$ cat config.mk
export PLATFORM = asap7
export DESIGN_NAME = alu_serial_logic_unit
export DESIGN_NICKNAME = d
export VERILOG_FILES = /design/src/rtl/alu_pkg.sv /design/src/rtl/alu_bit_logic.sv /design/src/rtl/alu_serial_logic_unit.sv
export SDC_FILE = /design/constraint.sdc
export NUM_CORES = 1
export LEC_CHECK = 0
export BUFFER_PORTS_ARGS = -buffer_cell BUFx2_ASAP7_75t_R
export CAP_MARGIN = 0
export CORE_MARGIN = 0.75
export CORE_UTILIZATION = 49
export CORNER = WC
export CTS_CLUSTER_SIZE = 16
export DETAILED_ROUTE_END_ITERATION = 8
export GPL_ROUTABILITY_DRIVEN = 0
export PLACE_DENSITY = 0.73
export SLEW_MARGIN = 5
export SYNTH_ARGS = -nofsm -noshare
export SYNTH_HDL_FRONTEND = slang
export SYNTH_SLANG_ARGS = --single-unit
export TNS_END_PERCENT = 5
$ cat constraint.sdc
# times in ps, capacitances in fF
create_clock -name clk -period 876 [get_ports clk]
set_input_delay 43.8 -clock clk [delete_from_list [all_inputs] [get_ports clk]]
set_output_delay 43.8 -clock clk [all_outputs]
set_load 5 [all_outputs]
$ cat src/rtl/alu_pkg.sv
// Shared opcode and state encodings for the ALU logic units.
// Imported by the serial unit and the per-bit logic cell.
package alu_pkg;

  localparam logic [1:0] OP_AND  = 2'b00;
  localparam logic [1:0] OP_OR   = 2'b01;
  localparam logic [1:0] OP_XOR  = 2'b10;
  localparam logic [1:0] OP_XNOR = 2'b11;

  typedef enum logic [1:0] {
    S_IDLE  = 2'b00,
    S_SHIFT = 2'b01,
    S_HOLD  = 2'b10
  } state_t;

endpackage

$ cat src/rtl/alu_bit_logic.sv
// One-bit logic cell: y = op(a, b).
// Purely combinational so parallel units can reuse it per lane.
module alu_bit_logic
  import alu_pkg::*;
(
  input  logic [1:0] op,
  input  logic       a,
  input  logic       b,
  output logic       y
);

  // Decode the opcode into the selected bitwise function
  always_comb begin
    y = 1'b0;
    unique case (op)
      OP_AND:  y = a & b;
      OP_OR:   y = a | b;
      OP_XOR:  y = a ^ b;
      OP_XNOR: y = ~(a ^ b);
      default: y = 1'b0;
    endcase
  end

endmodule

$ cat src/rtl/alu_serial_logic_unit.sv
// Bit-serial logic unit: one result bit per cycle, LSB first,
// result held with zero/parity flags until the consumer takes it.
module alu_serial_logic_unit
  import alu_pkg::*;
#(
  parameter int WIDTH = 4
) (
  input  logic             clk,
  input  logic             rst,
  input  logic             cmd_valid,
  output logic             cmd_ready,
  input  logic [1:0]       cmd_op,
  input  logic [WIDTH-1:0] cmd_a,
  input  logic [WIDTH-1:0] cmd_b,
  output logic             res_valid,
  input  logic             res_ready,
  output logic [WIDTH-1:0] res_data,
  output logic             res_zero,
  output logic             res_parity
);

  localparam int CW = $clog2(WIDTH) + 1;
  localparam logic [CW-1:0] LAST = CW'(WIDTH - 1);

  state_t           state_q, state_d;
  logic [CW-1:0]    cnt_q, cnt_d;
  logic [1:0]       op_q, op_d;
  logic [WIDTH-1:0] a_q, a_d;
  logic [WIDTH-1:0] b_q, b_d;
  logic [WIDTH-1:0] sh_q, sh_d;
  logic             zero_q, zero_d;
  logic             par_q, par_d;
  logic             bit_y;

  // Operands shift right so the current bit is always at index 0
  alu_bit_logic u_bit (
    .op (op_q),
    .a  (a_q[0]),
    .b  (b_q[0]),
    .y  (bit_y)
  );

  // Next-state and datapath update for the IDLE/SHIFT/HOLD sequence
  always_comb begin
    state_d = state_q;
    cnt_d   = cnt_q;
    op_d    = op_q;
    a_d     = a_q;
    b_d     = b_q;
    sh_d    = sh_q;
    zero_d  = zero_q;
    par_d   = par_q;
    unique case (state_q)
      S_IDLE: begin
        if (cmd_valid) begin
          state_d = S_SHIFT;
          op_d    = cmd_op;
          a_d     = cmd_a;
          b_d     = cmd_b;
          cnt_d   = '0;
          sh_d    = '0;
          zero_d  = 1'b1;
          par_d   = 1'b0;
        end
      end
      S_SHIFT: begin
        sh_d   = {bit_y, sh_q[WIDTH-1:1]};
        a_d    = a_q >> 1;
        b_d    = b_q >> 1;
        cnt_d  = cnt_q + CW'(1);
        zero_d = zero_q & ~bit_y;
        par_d  = par_q ^ bit_y;
        if (cnt_q == LAST) begin
          state_d = S_HOLD;
        end
      end
      S_HOLD: begin
        if (res_ready) begin
          state_d = S_IDLE;
        end
      end
      default: state_d = S_IDLE;
    endcase
  end

  // State register; reset wins over any handshake
  always_ff @(posedge clk) begin
    if (rst) begin
      state_q <= S_IDLE;
      cnt_q   <= '0;
      op_q    <= '0;
      a_q     <= '0;
      b_q     <= '0;
      sh_q    <= '0;
      zero_q  <= 1'b0;
      par_q   <= 1'b0;
    end else begin
      state_q <= state_d;
      cnt_q   <= cnt_d;
      op_q    <= op_d;
      a_q     <= a_d;
      b_q     <= b_d;
      sh_q    <= sh_d;
      zero_q  <= zero_d;
      par_q   <= par_d;
    end
  end

  assign cmd_ready  = (state_q == S_IDLE);
  assign res_valid  = (state_q == S_HOLD);
  assign res_data   = res_valid ? sh_q : '0;
  assign res_zero   = res_valid & zero_q;
  assign res_parity = res_valid & par_q;

endmodule

; Yosys cells after proc, flatten, opt, wreduce, memory -nomap -nowiden
; Cells that the tools add are included.
[totals]
regBits = 21
latchBits = 0
ram_bits = 0
mem_bits_ro = 0
output_inout_bits = 8
word_cells = 51
memories = 0
[op_classes]
add_sub_neg = 1
mul = 0
n_div = 0
order_cmp = 0
n_eq_ne = 9
shifts = 0
mux = 18
bitwise = 9
n_reduce_logical = 6
[ops]
columns = op, n
row1 = $pmux W4 S2, 3
row2 = $mux W4, 4
row3 = $eq A2 B2 Y1 const B, 3
row4 = $mux W2, 3
row5 = $pmux W2 S3, 1
row6 = $pmux W3 S2, 1
row7 = $and A1 B1 Y1, 4
row8 = $eq A2 B1 Y1 const B, 2
row9 = $logic_not A2 Y1, 2
row10 = $ne A2 B2 Y1 const B, 2
row11 = $pmux W1 S2, 2
row12 = $pmux W1 S4, 1
row13 = $reduce_and A2 Y1, 2
row14 = $add A3 B1 Y3 const B, 1
row15 = $eq A3 B2 Y1 const B, 1
row16 = $mux W3, 1
row17 = $reduce_and A3 Y1, 1
row18 = $mux W1, 2
row19 = $ne A2 B1 Y1 const B, 1
row20 = $not A1 Y1, 2
row21 = $reduce_bool A2 Y1, 1
row22 = $xor A1 B1 Y1, 2
row23 = $or A1 B1 Y1, 1

; Logic depth before layout (Yosys ltp)
; Gate-level depths: netlist of run 1.
[depth]
word_depth = 6
depth_mapped = 6

; By module
; A second synthesis of run 1 with hierarchy kept.
[hier_totals]
cells_unflattened = 115
hier_area_um2 = 15.674
[by_module_without_submodules]
columns = mod, instances, cells_per_inst, area_per_inst_um2
row1 = alu_serial_logic_unit, 1, 108, 14.901
row2 = alu_bit_logic, 1, 7, 0.773

; Least setup slack after synthesis of run 1
; Ideal clock, no wire load.
[synth_path]
path_type = reg2reg
from = register b_q[0]
to = register zero_q
setup_ps = 7.9
arrival_ps = 331.8
path_slack_ps = 536.3
path_stages_with_launch = 6
n_path_buf = 1
cell_sequence = DFFHQNx1 -> XOR2x1 -> OA211x2 -> OR3x1 -> OA211x2 -> BUFx6f
[synth_between]
elab_chain_len = 6
elab_cells_between_ends = 8
[synth_lines]
columns = element, line_no
row1 = start: declaration, alu_serial_logic_unit.sv:29  ; logic [WIDTH-1:0] b_q, b_d;
row2 = start signal: assignment, alu_serial_logic_unit.sv:93  ; b_q <= '0;
row3 = start signal: assignment, alu_serial_logic_unit.sv:102  ; b_q <= b_d;
row4 = $xor A1 B1 Y1, "alu_bit_logic.sv:18, alu_bit_logic.sv:19"
row5 = $not A1 Y1, alu_bit_logic.sv:19  ; OP_XNOR: y = ~(a ^ b);
row6 = $pmux W1 S4 (*), alu_bit_logic.sv:15  ; unique case (op)
row7 = $not A1 Y1 (*), alu_serial_logic_unit.sv:71  ; zero_d = zero_q & ~bit_y;
row8 = $and A1 B1 Y1 (*), alu_serial_logic_unit.sv:71
row9 = $pmux W1 S2 (*), alu_serial_logic_unit.sv:53  ; unique case (state_q)
row10 = end signal: assignment, alu_serial_logic_unit.sv:104  ; zero_q <= zero_d;
row11 = end: declaration, alu_serial_logic_unit.sv:31  ; logic zero_q, zero_d;
; Mark *: on every way between the ends. The rest lies on a longest branch, timed or not.
; A chain may end at the register's enable or synchronous reset.

; Worst setup path in the final report of run 1
[layout_path]
from = register state_q[1]
to = output port res_data[3]
[layout_between]
elab_chain_len = 2
[layout_lines]
columns = element, line_no
row1 = start: declaration, alu_serial_logic_unit.sv:25  ; state_t state_q, state_d;
row2 = start signal: assignment, alu_serial_logic_unit.sv:98  ; state_q <= state_d;
row3 = $eq A2 B2 Y1, alu_serial_logic_unit.sv:110  ; assign res_valid = (state_q == S_HOLD);
row4 = $mux W4, alu_serial_logic_unit.sv:111  ; assign res_data = res_valid ? sh_q : '0;
row5 = end: declaration, alu_serial_logic_unit.sv:17  ; output logic [WIDTH-1:0] res_data,
; Every way passes these cells.

==> results of run 1 <==
[final cells by class]
type / count / share of cell area
multi-input combinational: 73 / 0.450
sequential: 21 / 0.337
timing repair buffer: 22 / 0.0884
tap: 40 / 0.0643
clock buffer: 4 / 0.0361
inverter: 10 / 0.0241
[worst paths after layout]
check                  start     endpoint  slack, ps
hold / removal     res_ready   state_q[1]          7
hold reg to reg       b_q[1]       b_q[1]         83
setup reg to reg  state_q[1]        par_q        456
setup / recovery  state_q[1]  res_data[3]        378
[where the power goes]
group	leakage, nW	total, mW	switching, mW	internal [mW]
Combinational	136	0.00809	0.00401	0.00395
Sequential	56.7	0.0255	0.00160	0.0239
Clock	12.7	0.0190	0.00729	0.0117
[worst register-to-register path, stage by stage, from the launching register on]
cell and delay [ps]:
DFFHQNx1 122, INVx1 87, OR3x1 80, OR5x2 93, OAI21x1 16
[kinds of logic after synthesis]
kind of cell / after synthesis
and+or+nand+nor: 33
DFF: 21
xor gates and xnor gates: 1
buffers and inverters: 21
AOI/OAI and AO/OA: 39
[cells in the final DEF, fill, tap and decap left out, drive strengths merged, types with 2 or more instances in the layout]
cell	synthesis	routed
NAND2	6	6
DFFHQN	21	21
OAI21	10	10
OA21	4	4
BUF	11	26
OAI22	3	3
AOI21	2	2
OR3	3	3
OA211	11	11
AOI211	6	6
AND2	6	6
NOR2	8	8
AND3	5	5
INV	10	10
AO32	2	2
[layer usage]
layer / share of wire / track usage
M2: 0.39 / 0.143
M3: 0.49 / 0.139
M4: 0.082 / 0.0380
M5: 0.039 / 0.0196
M6: 0 / 0
M7: 0 / 0
[stage by stage]
| stage | utilization | instances |
|---|---|---|
| floorplan | - | 115 |
| global placement | 0.569 | 165 |
| detailed placement | 0.569 | 165 |
| CTS | 0.593 | 170 |
| global route | 0.593 | 170 |
| finish | 0.593 | 170 |
[registers in the layout (all words and copies together) (netlist names)]
signal	cells
b_q	4
op_q	2
zero_q	1
a_q	4
state_q	2
sh_q	4
cnt_q	3
par_q	1
[what timing repair did]
| action | 4_1_cts | 5_1_grt |
|---|---|---|
| hold buffers | 1 | 0 |
| hold endpoints to repair | 1 | 0 |
| resized for setup | 0 | 0 |
| setup buffers | 0 | 0 |
==> impl_metrics.ini, run 1 <==
[power_and_ir_drop]
ir_drop_mv = 2.37
p_leak_nw = 206
power_density_mw_per_mm2 = 2900
total_power_uw = 52.6

[worst_setup_path]
critPathMaxStageDelay_ps = 122
r2r_cells = 4
worstSetupStartpointType = flop
cp-end-kind = output port
critPathArrivalTime_ps = 454
crit_required_ps = 832
worst-path-max-fanout = 11
path_buf_inv = 2
worst-path-stages = 4
path_cells = INVx1 -> NAND2x1 -> NOR2x1 -> BUFx2
critPathKind = flop to output port
worst_path_max_delay_cell = DFFHQNx1
cp_top_family = buffers and inverters

[die]
die_x_microns = 7.18
fp.dieArea_sq_um = 51.5
coreArea_sq_um = 30.6
pin_count = 22
rows = 20
start_util = 0.516
die_h_microns = 7.18

[clocking]
root_buffer = BUFx2
cts_made_buffers = 3
cts.sinks = 21
cts_tree = done
cts.path.max_buffers = 2
htree_levels = 1
insertion_delay_ps = 73
path_clk_slew_ps = 61

[route]
wl_m3_microns = 125
wl_m2_microns = 99
vias = 1064
wirelength_microns = 256
avgViaCountPerCell = 6.26
ant_nets = 0
wl_per_cell_microns = 1.51
drc = 0
drt_iter0_drc = 23
dr.pass1.iters = 2
dr_wl_m4_microns = 21

[timing]
fin_ws_ps = 378
max_freq_mhz = 2010
relSlewSlack = 0.417
layout_min_cycle_time_ps = 498
tns_ps = 0
holdWs_ps = 6.72
hold_viol = 0
rsz0062_at_grt = false
tightest_slew_ps = 186
clock_skew_ps = 7.74
setup_viol = 0
post-route-period-util = 0.569
finalMaxSlewViolations = 0

[global_route]
grt-ovfl-total = 0
grt_usage = 0.0692
grt_max_degree = 15
grt_pass1_vias = 1019
grt_pass1_wl_microns = 448

[logic_synthesis]
ys.flop_type = DFFHQNx1
ys_warn_count = 1
netlist_instances = 115
synth_top_area_frac = 0.387
synth.most_common_cell = DFFHQNx1
async_flop_share = 0
synth_adder_area_share = 0
synth_top_area_cell = DFFHQNx1
synthTopCellsByCount = DFFHQNx1 (21), OA211x2 (11), INVx1 (10), OAI21x1 (10), NOR2x1 (8)
syn_area_sq_um = 15.8
syn_avg_cell_area_sq_um = 0.137
synth_seq_cells = 21
synth_compound_area_frac = 0.310
synth_cell_type_count = 26
ys_top_cells_by_area = DFFHQNx1 (39%), OA211x2 (8.1%), OAI21x1 (7.4%), AOI211x1 (6.6%), NOR2x1 (4.4%)
synth_xor_area_frac = 0.0111
synthSimpleGateAreaFrac = 0.196
ys_seq_area_frac = 0.387
synth_comb_area_leader = compound AO/OA/AOI/OAI gates
syn_nets = 129

[final_layout]
ff_latch_area_sq_um = 6.12
multi_input_area_sq_um = 8.16
layout-drive-gt1-share = 0.377
area_growth_pct = 14.9
design_area_sq_um = 18.2
n_antenna_cell = 0
fill_cells = 158
final_nets = 145

[placement]
hpwl_microns = 191
placed_cell_area_sq_um = 17.4
post-place-ws_ps = 467
port_buffers = 21

[outcome]
status = finished clean

[worst_hold_path]
worst_hold_path_type = input pin to flop
whs_path_depth = 3

[run]
maxCapViolCount = 0
(Power assumes the default switching activity.)
==> inputs of run 2 (changes only) <==
--- a/config.mk
+++ b/config.mk
@@ -5,6 +5,7 @@
 export SDC_FILE = /design/constraint.sdc
 export NUM_CORES = 1
 export LEC_CHECK = 0
+export ABC_AREA = 1
 export BUFFER_PORTS_ARGS = -buffer_cell BUFx2_ASAP7_75t_R
 export CAP_MARGIN = 0
 export CORE_MARGIN = 0.75
@@ -13,7 +14,7 @@
 export CTS_CLUSTER_SIZE = 16
 export DETAILED_ROUTE_END_ITERATION = 8
 export GPL_ROUTABILITY_DRIVEN = 0
-export PLACE_DENSITY = 0.73
+export PLACE_DENSITY = 0.72
 export SLEW_MARGIN = 5
 export SYNTH_ARGS = -nofsm -noshare
 export SYNTH_HDL_FRONTEND = slang
==> constraint.sdc (replaced) <==
# times in ps, capacitances in fF
create_clock -name clk -period 460 [get_ports clk]
set_input_delay 23 -clock clk [delete_from_list [all_inputs] [get_ports clk]]
set_output_delay 23 -clock clk [all_outputs]
set_load 5 [all_outputs]
==> impl_metrics.ini, run 2 <==
[timing]
tns_ps = 0
relSlewSlack = 0.327
hold_viol = 0
max_freq_mhz = 2460
post-route-period-util = 0.882
fin_ws_ps = 54.1
layout_min_cycle_time_ps = 406
finalMaxSlewViolations = 0
setup_viol = 0
rsz0062_at_grt = false
clock_skew_ps = 4.32
tightest_slew_ps = 215

[die]
coreArea_sq_um = 33.7
rows = 21
pin_count = 22
die_h_microns = 7.46
start_util = 0.517
fp.dieArea_sq_um = 55.7
die_x_microns = 7.46

[clocking]
htree_levels = 1
post_cts_resized = 0
cts_made_buffers = 3
insertion_delay_ps = 68
root_buffer = BUFx2
cts_tree = done
cts.sinks = 21
cts.path.max_buffers = 2
path_clk_slew_ps = 55

[route]
wirelength_microns = 240
avgViaCountPerCell = 5.70
ant_nets = 0
wl_m2_microns = 95
drc = 0
drt_iter0_drc = 45
dr.pass1.iters = 3
wl_per_cell_microns = 1.25
vias = 1094
dr_wl_m4_microns = 18
wl_m3_microns = 122

[global_route]
grt_pass1_vias = 1061
grt_usage = 0.0564
grt_max_degree = 21
grt-ovfl-total = 0
grt_pass1_wl_microns = 414

[logic_synthesis]
ys_top_cells_by_area = DFFHQNx1 (35%), BUFx6f (7.5%), OA211x2 (6.7%), NAND2x1 (6.5%), AND2x2 (5.5%)
netlist_instances = 135
ys.flop_type = DFFHQNx1
synth_seq_cells = 21
async_flop_share = 0
synth_top_area_frac = 0.351
synth_cell_type_count = 24
syn_nets = 149
syn_area_sq_um = 17.4
ys_warn_count = 1
syn_avg_cell_area_sq_um = 0.129
synthTopCellsByCount = DFFHQNx1 (21), INVx1 (15), NAND2x1 (13)
synth_top_area_cell = DFFHQNx1
ys_seq_area_frac = 0.351
synth.most_common_cell = DFFHQNx1

[final_layout]
biggestRegsByFlops = a_q (4), b_q (4), sh_q (4)
layout-drive-gt1-share = 0.420
layout_commonest_cell = BUFx2
final_cell_mix = BUFx2 (31), DFFHQNx1 (21), INVx1 (15), NAND2x1 (13), AND2x2 (11)
fin_util = 0.555
area_growth_pct = 7.28
final_nets = 165
n_antenna_cell = 0
fin_cells = 192
design_area_sq_um = 18.7

[worst_hold_path]
whs_path_depth = 3
worst_hold_path_type = input pin to flop

[outcome]
status = finished clean

[worst_setup_path]
crit_start = state_q[1]
worst-path-max-fanout = 20
worstSetupStartpointType = flop
critPathArrivalTime_ps = 455
rr_startpoint = state_q[1]
rrSetupSlack_ps = 54
critPathKind = flop to flop
cp-end-kind = flop
endpoint = zero_q
r2r_cells = 5
timing.rr.end = zero_q
crit_required_ps = 509

[power_and_ir_drop]
power_density_mw_per_mm2 = 4560
p_leak_nw = 223
ir_drop_mv = 1.66

[placement]
post-place-ws_ps = 57.6
port_buffers = 21
dp_cells = 184
placed_cell_area_sq_um = 18.1
hpwl_microns = 182

[run]
maxCapViolCount = 0
==> run 2: cell types whose count changed in the layout (fill, tap and decap cells not counted), sizes merged, moves of 2 or more <==
cell,previous run,this run
AOI211,6,0
AO32,2,6
AO21,1,8
AOI21,2,5
AND2,6,12
AND3,5,7
NOR2,8,10
NAND2,6,16
OR3,3,0
OAI22,3,0
OAI21,10,3
BUF,26,31
OA21,4,1
INV,10,18
==> run 2: logic make-up after synthesis <==
kind of cell	count (synthesis)	synth area share
AND/OR/NAND/NOR	45	0.243
buffers and inverters	34	0.182
AO/OA/AOI/OAI	33	0.207
flip-flops	21	0.351
XOR/XNOR	1	0.00921
adder cells (fa/ha/maj)	1	0.00753
==> run 2: timing repair <==
action | in CTS | in global routing
setup buffers | 0 | 0
endpoints found under the hold margin | 4 | 0
hold buffers | 4 | 0
==> run 2: worst min-delay path by stage <==
| stage | from | end | slack (ps) |
|---|---|---|---|
| after CTS | res_ready | state_q[1] | 6 |
| after floorplan | rst | state_q[0] | 14 |
| after global routing | res_ready | state_q[1] | 5 |
| after detailed placement | rst | state_q[0] | 49 |
| final | cmd_valid | zero_q | 6 |
| after global placement | rst | zero_q | 49 |
==> run 2: critical path, cell delays in order (launching register included) <==
cell,delay (ps)
DFFHQNx1,135
INVx4,33
AO21x1,116
BUFx2,66
OAI21x1,16
AOI21x1,18
==> run 2: cell type report <==
| class | count | area (sq um) |
|---|---|---|
| fill | 199 | 15.0 |
| multi-input combinational | 80 | 8.12 |
| sequential | 21 | 6.12 |
| timing repair buffer | 27 | 1.97 |
| tap | 42 | 1.22 |
| inverter | 18 | 0.962 |
| clock buffer | 4 | 0.292 |
==> run 2: metrics by stage <==
step	total power, mW	hold WS, ps
finish	0.0853	6.47
CTS	0.0860	5.53
detailed placement	0.0675	49.2
global placement	0.0672	49.3
global route	0.0884	4.52
floorplan	0.0691	14.3
==> run 2: where the power goes <==
| part | total, mW | switching, mW | internal [mW] |
|---|---|---|---|
| clock network | 0.0193 | 0.0124 | 0.00690 |
| registers | 0.0481 | 0.00254 | 0.0455 |
| logic | 0.0179 | 0.00911 | 0.00866 |
| total | 0.0853 | 0.0240 | 0.0611 |
==> run 2: per-layer routing <==
layer,vias to the layer above,part of all wire,global-route usage
M1,463,-,-
M2,573,0.40,0.115
M3,45,0.51,0.119
M4,13,0.075,0.0280
M5,0,0.017,0.0117
M6,0,0,0
M7,-,0,0
==> inputs of run 3 (changes only) <==
--- a/config.mk
+++ b/config.mk
@@ -14,7 +14,7 @@
 export CTS_CLUSTER_SIZE = 16
 export DETAILED_ROUTE_END_ITERATION = 8
 export GPL_ROUTABILITY_DRIVEN = 0
-export PLACE_DENSITY = 0.72
+export PLACE_DENSITY = 0.75
 export SLEW_MARGIN = 5
 export SYNTH_ARGS = -nofsm -noshare
 export SYNTH_HDL_FRONTEND = slang
==> constraint.sdc (replaced) <==
# times in ps, capacitances in fF
create_clock -name clk -period 340 [get_ports clk]
set_input_delay 17 -clock clk [delete_from_list [all_inputs] [get_ports clk]]
set_output_delay 17 -clock clk [all_outputs]
set_load 5 [all_outputs]
==> impl_metrics.ini, run 3 (synthesis gave the netlist of run 2 again) <==
[worst_setup_path]
crit_required_ps = 390
worstSetupStartpointType = flop
critPathArrivalTime_ps = 383
cp-end-kind = flop
critPathKind = flop to flop
worst-path-max-fanout = 13

[final_layout]
fin_cells = 206
final_nets = 179
fill_cells = 181
final_cell_mix = BUFx2 (31), DFFHQNx1 (20), INVx1 (15), NAND2x1 (13), AND2x2 (11)
n_antenna_cell = 0
layout_commonest_cell = BUFx2
layout-drive-gt1-share = 0.476
area_growth_pct = 16.1
ff_latch_area_sq_um = 6.14
biggestRegsByFlops = a_q (4), b_q (4), sh_q (4)
multi_input_area_sq_um = 8.12
design_area_sq_um = 20.2
fin_util = 0.600

[route]
drc = 0
vias = 1144
dr.pass1.iters = 2
ant_nets = 0
wl_per_cell_microns = 1.21
drt_iter0_drc = 42
wirelength_microns = 249
avgViaCountPerCell = 5.55

[timing]
setup_viol = 0
post-route-period-util = 0.979
clock_skew_ps = 7.39
rsz0062_at_grt = true
max_freq_mhz = 3000
tightest_slew_ps = 170
layout_min_cycle_time_ps = 333
hold_viol = 0
relSlewSlack = 0.470
fin_ws_ps = 7.01
finalMaxSlewViolations = 0

[power_and_ir_drop]
clkPwrFrac = 0.269
power_density_mw_per_mm2 = 6210
p_sw_frac = 0.266
ir_drop_mv = 1.92
total_power_uw = 126
p_sw_uw = 33.4
p_int_uw = 92.0
pwr-share-comb = 0.215
p_leak_nw = 263
seqPwrFrac = 0.516

[clocking]
root_buffer = BUFx2
cts_tree = done
cts.sinks = 21
cts_made_buffers = 3
path_clk_slew_ps = 52
insertion_delay_ps = 70
htree_levels = 1
cts.path.max_buffers = 2

[die]
rows = 21
pin_count = 22
start_util = 0.517
die_x_microns = 7.46
fp.dieArea_sq_um = 55.7
die_h_microns = 7.46
coreArea_sq_um = 33.7

[outcome]
status = finished clean

[global_route]
grt-ovfl-total = 0
grt_usage = 0.0596
grt_max_degree = 20
grt_pass1_vias = 1125
grt_pass1_wl_microns = 444

[placement]
port_buffers = 21
placed_cell_area_sq_um = 18.7
dp_cells = 190
post-place-ws_ps = -5.20
hpwl_microns = 190

[run]
maxCapViolCount = 0

[worst_hold_path]
worst_hold_path_type = input pin to flop
[run 3: cell types whose count changed in the layout (fill, tap and decap cells not counted), sizes merged]
cell,change
BUF,+14
[run 3: cell type report]
cell class	count	area share
well taps	42	0.0606
multi-input cells	80	0.402
flip-flops and latches	21	0.304
repair buffers	41	0.166
inverters	18	0.0476
clock buffers	4	0.0209
[run 3: layer usage]
layer  wire (microns)  vias up  part of all wire  global-route usage
M5                  6        0             0.024              0.0194
M3                128       48              0.51               0.125
M2                101      589              0.41               0.132
M6                  0        0                 0                   0
M4                 13       16             0.052              0.0125
M1                  -      491                 -                   -
M7                  0        -                 0                   0
[run 3: what timing repair did]
item / in CTS / in global routing
pin swaps: 1 / 1
setup buffers: 2 / 1
resized for setup: 9 / 3
endpoints found under the setup margin: 10 / 10
hold buffers: 9 / 0
endpoints found under the hold margin: 7 / 0
[run 3: critical path, stage by stage, from the launching register on]
cell and delay (ps):
DFFHQNx1 89, BUFx3 40, INVx4 13, AO21x1 60, BUFx6f 50, NAND2x1 19, OA211x2 40
[run 3: path summary, 6_finish.rpt]
kind	to	slack, ps	from	cells after the start
worst max-delay path	b_q[1]	7	state_q[1]	6
worst min-delay path	state_q[0]	4	rst	4
worst max register to register	b_q[1]	7	state_q[1]	6
worst min register to register	cnt_q[1]	100	cnt_q[1]	2
[run 3: power groups by stage]
stage / Sequential (mW) / Clock [mW] / Combinational, mW
2_1_floorplan: 0.0668 / 0 / 0.0266
3_3_place_gp: 0.0673 / 0 / 0.0249
3_5_place_dp: 0.0674 / 0 / 0.0251
4_1_cts: 0.0650 / 0.0343 / 0.0266
5_1_grt: 0.0652 / 0.0361 / 0.0286
6_report: 0.0649 / 0.0338 / 0.0270
[run 3: through the flow]
step / TNS (ps) / hold slack [ps]
6_report: 0 / 4.27
5_1_grt: -19.1 / 4.81
4_1_cts: 0 / 3.48
3_5_place_dp: -5.48 / 42.9
3_3_place_gp: 0 / 42.3
2_1_floorplan: 0 / 8.32
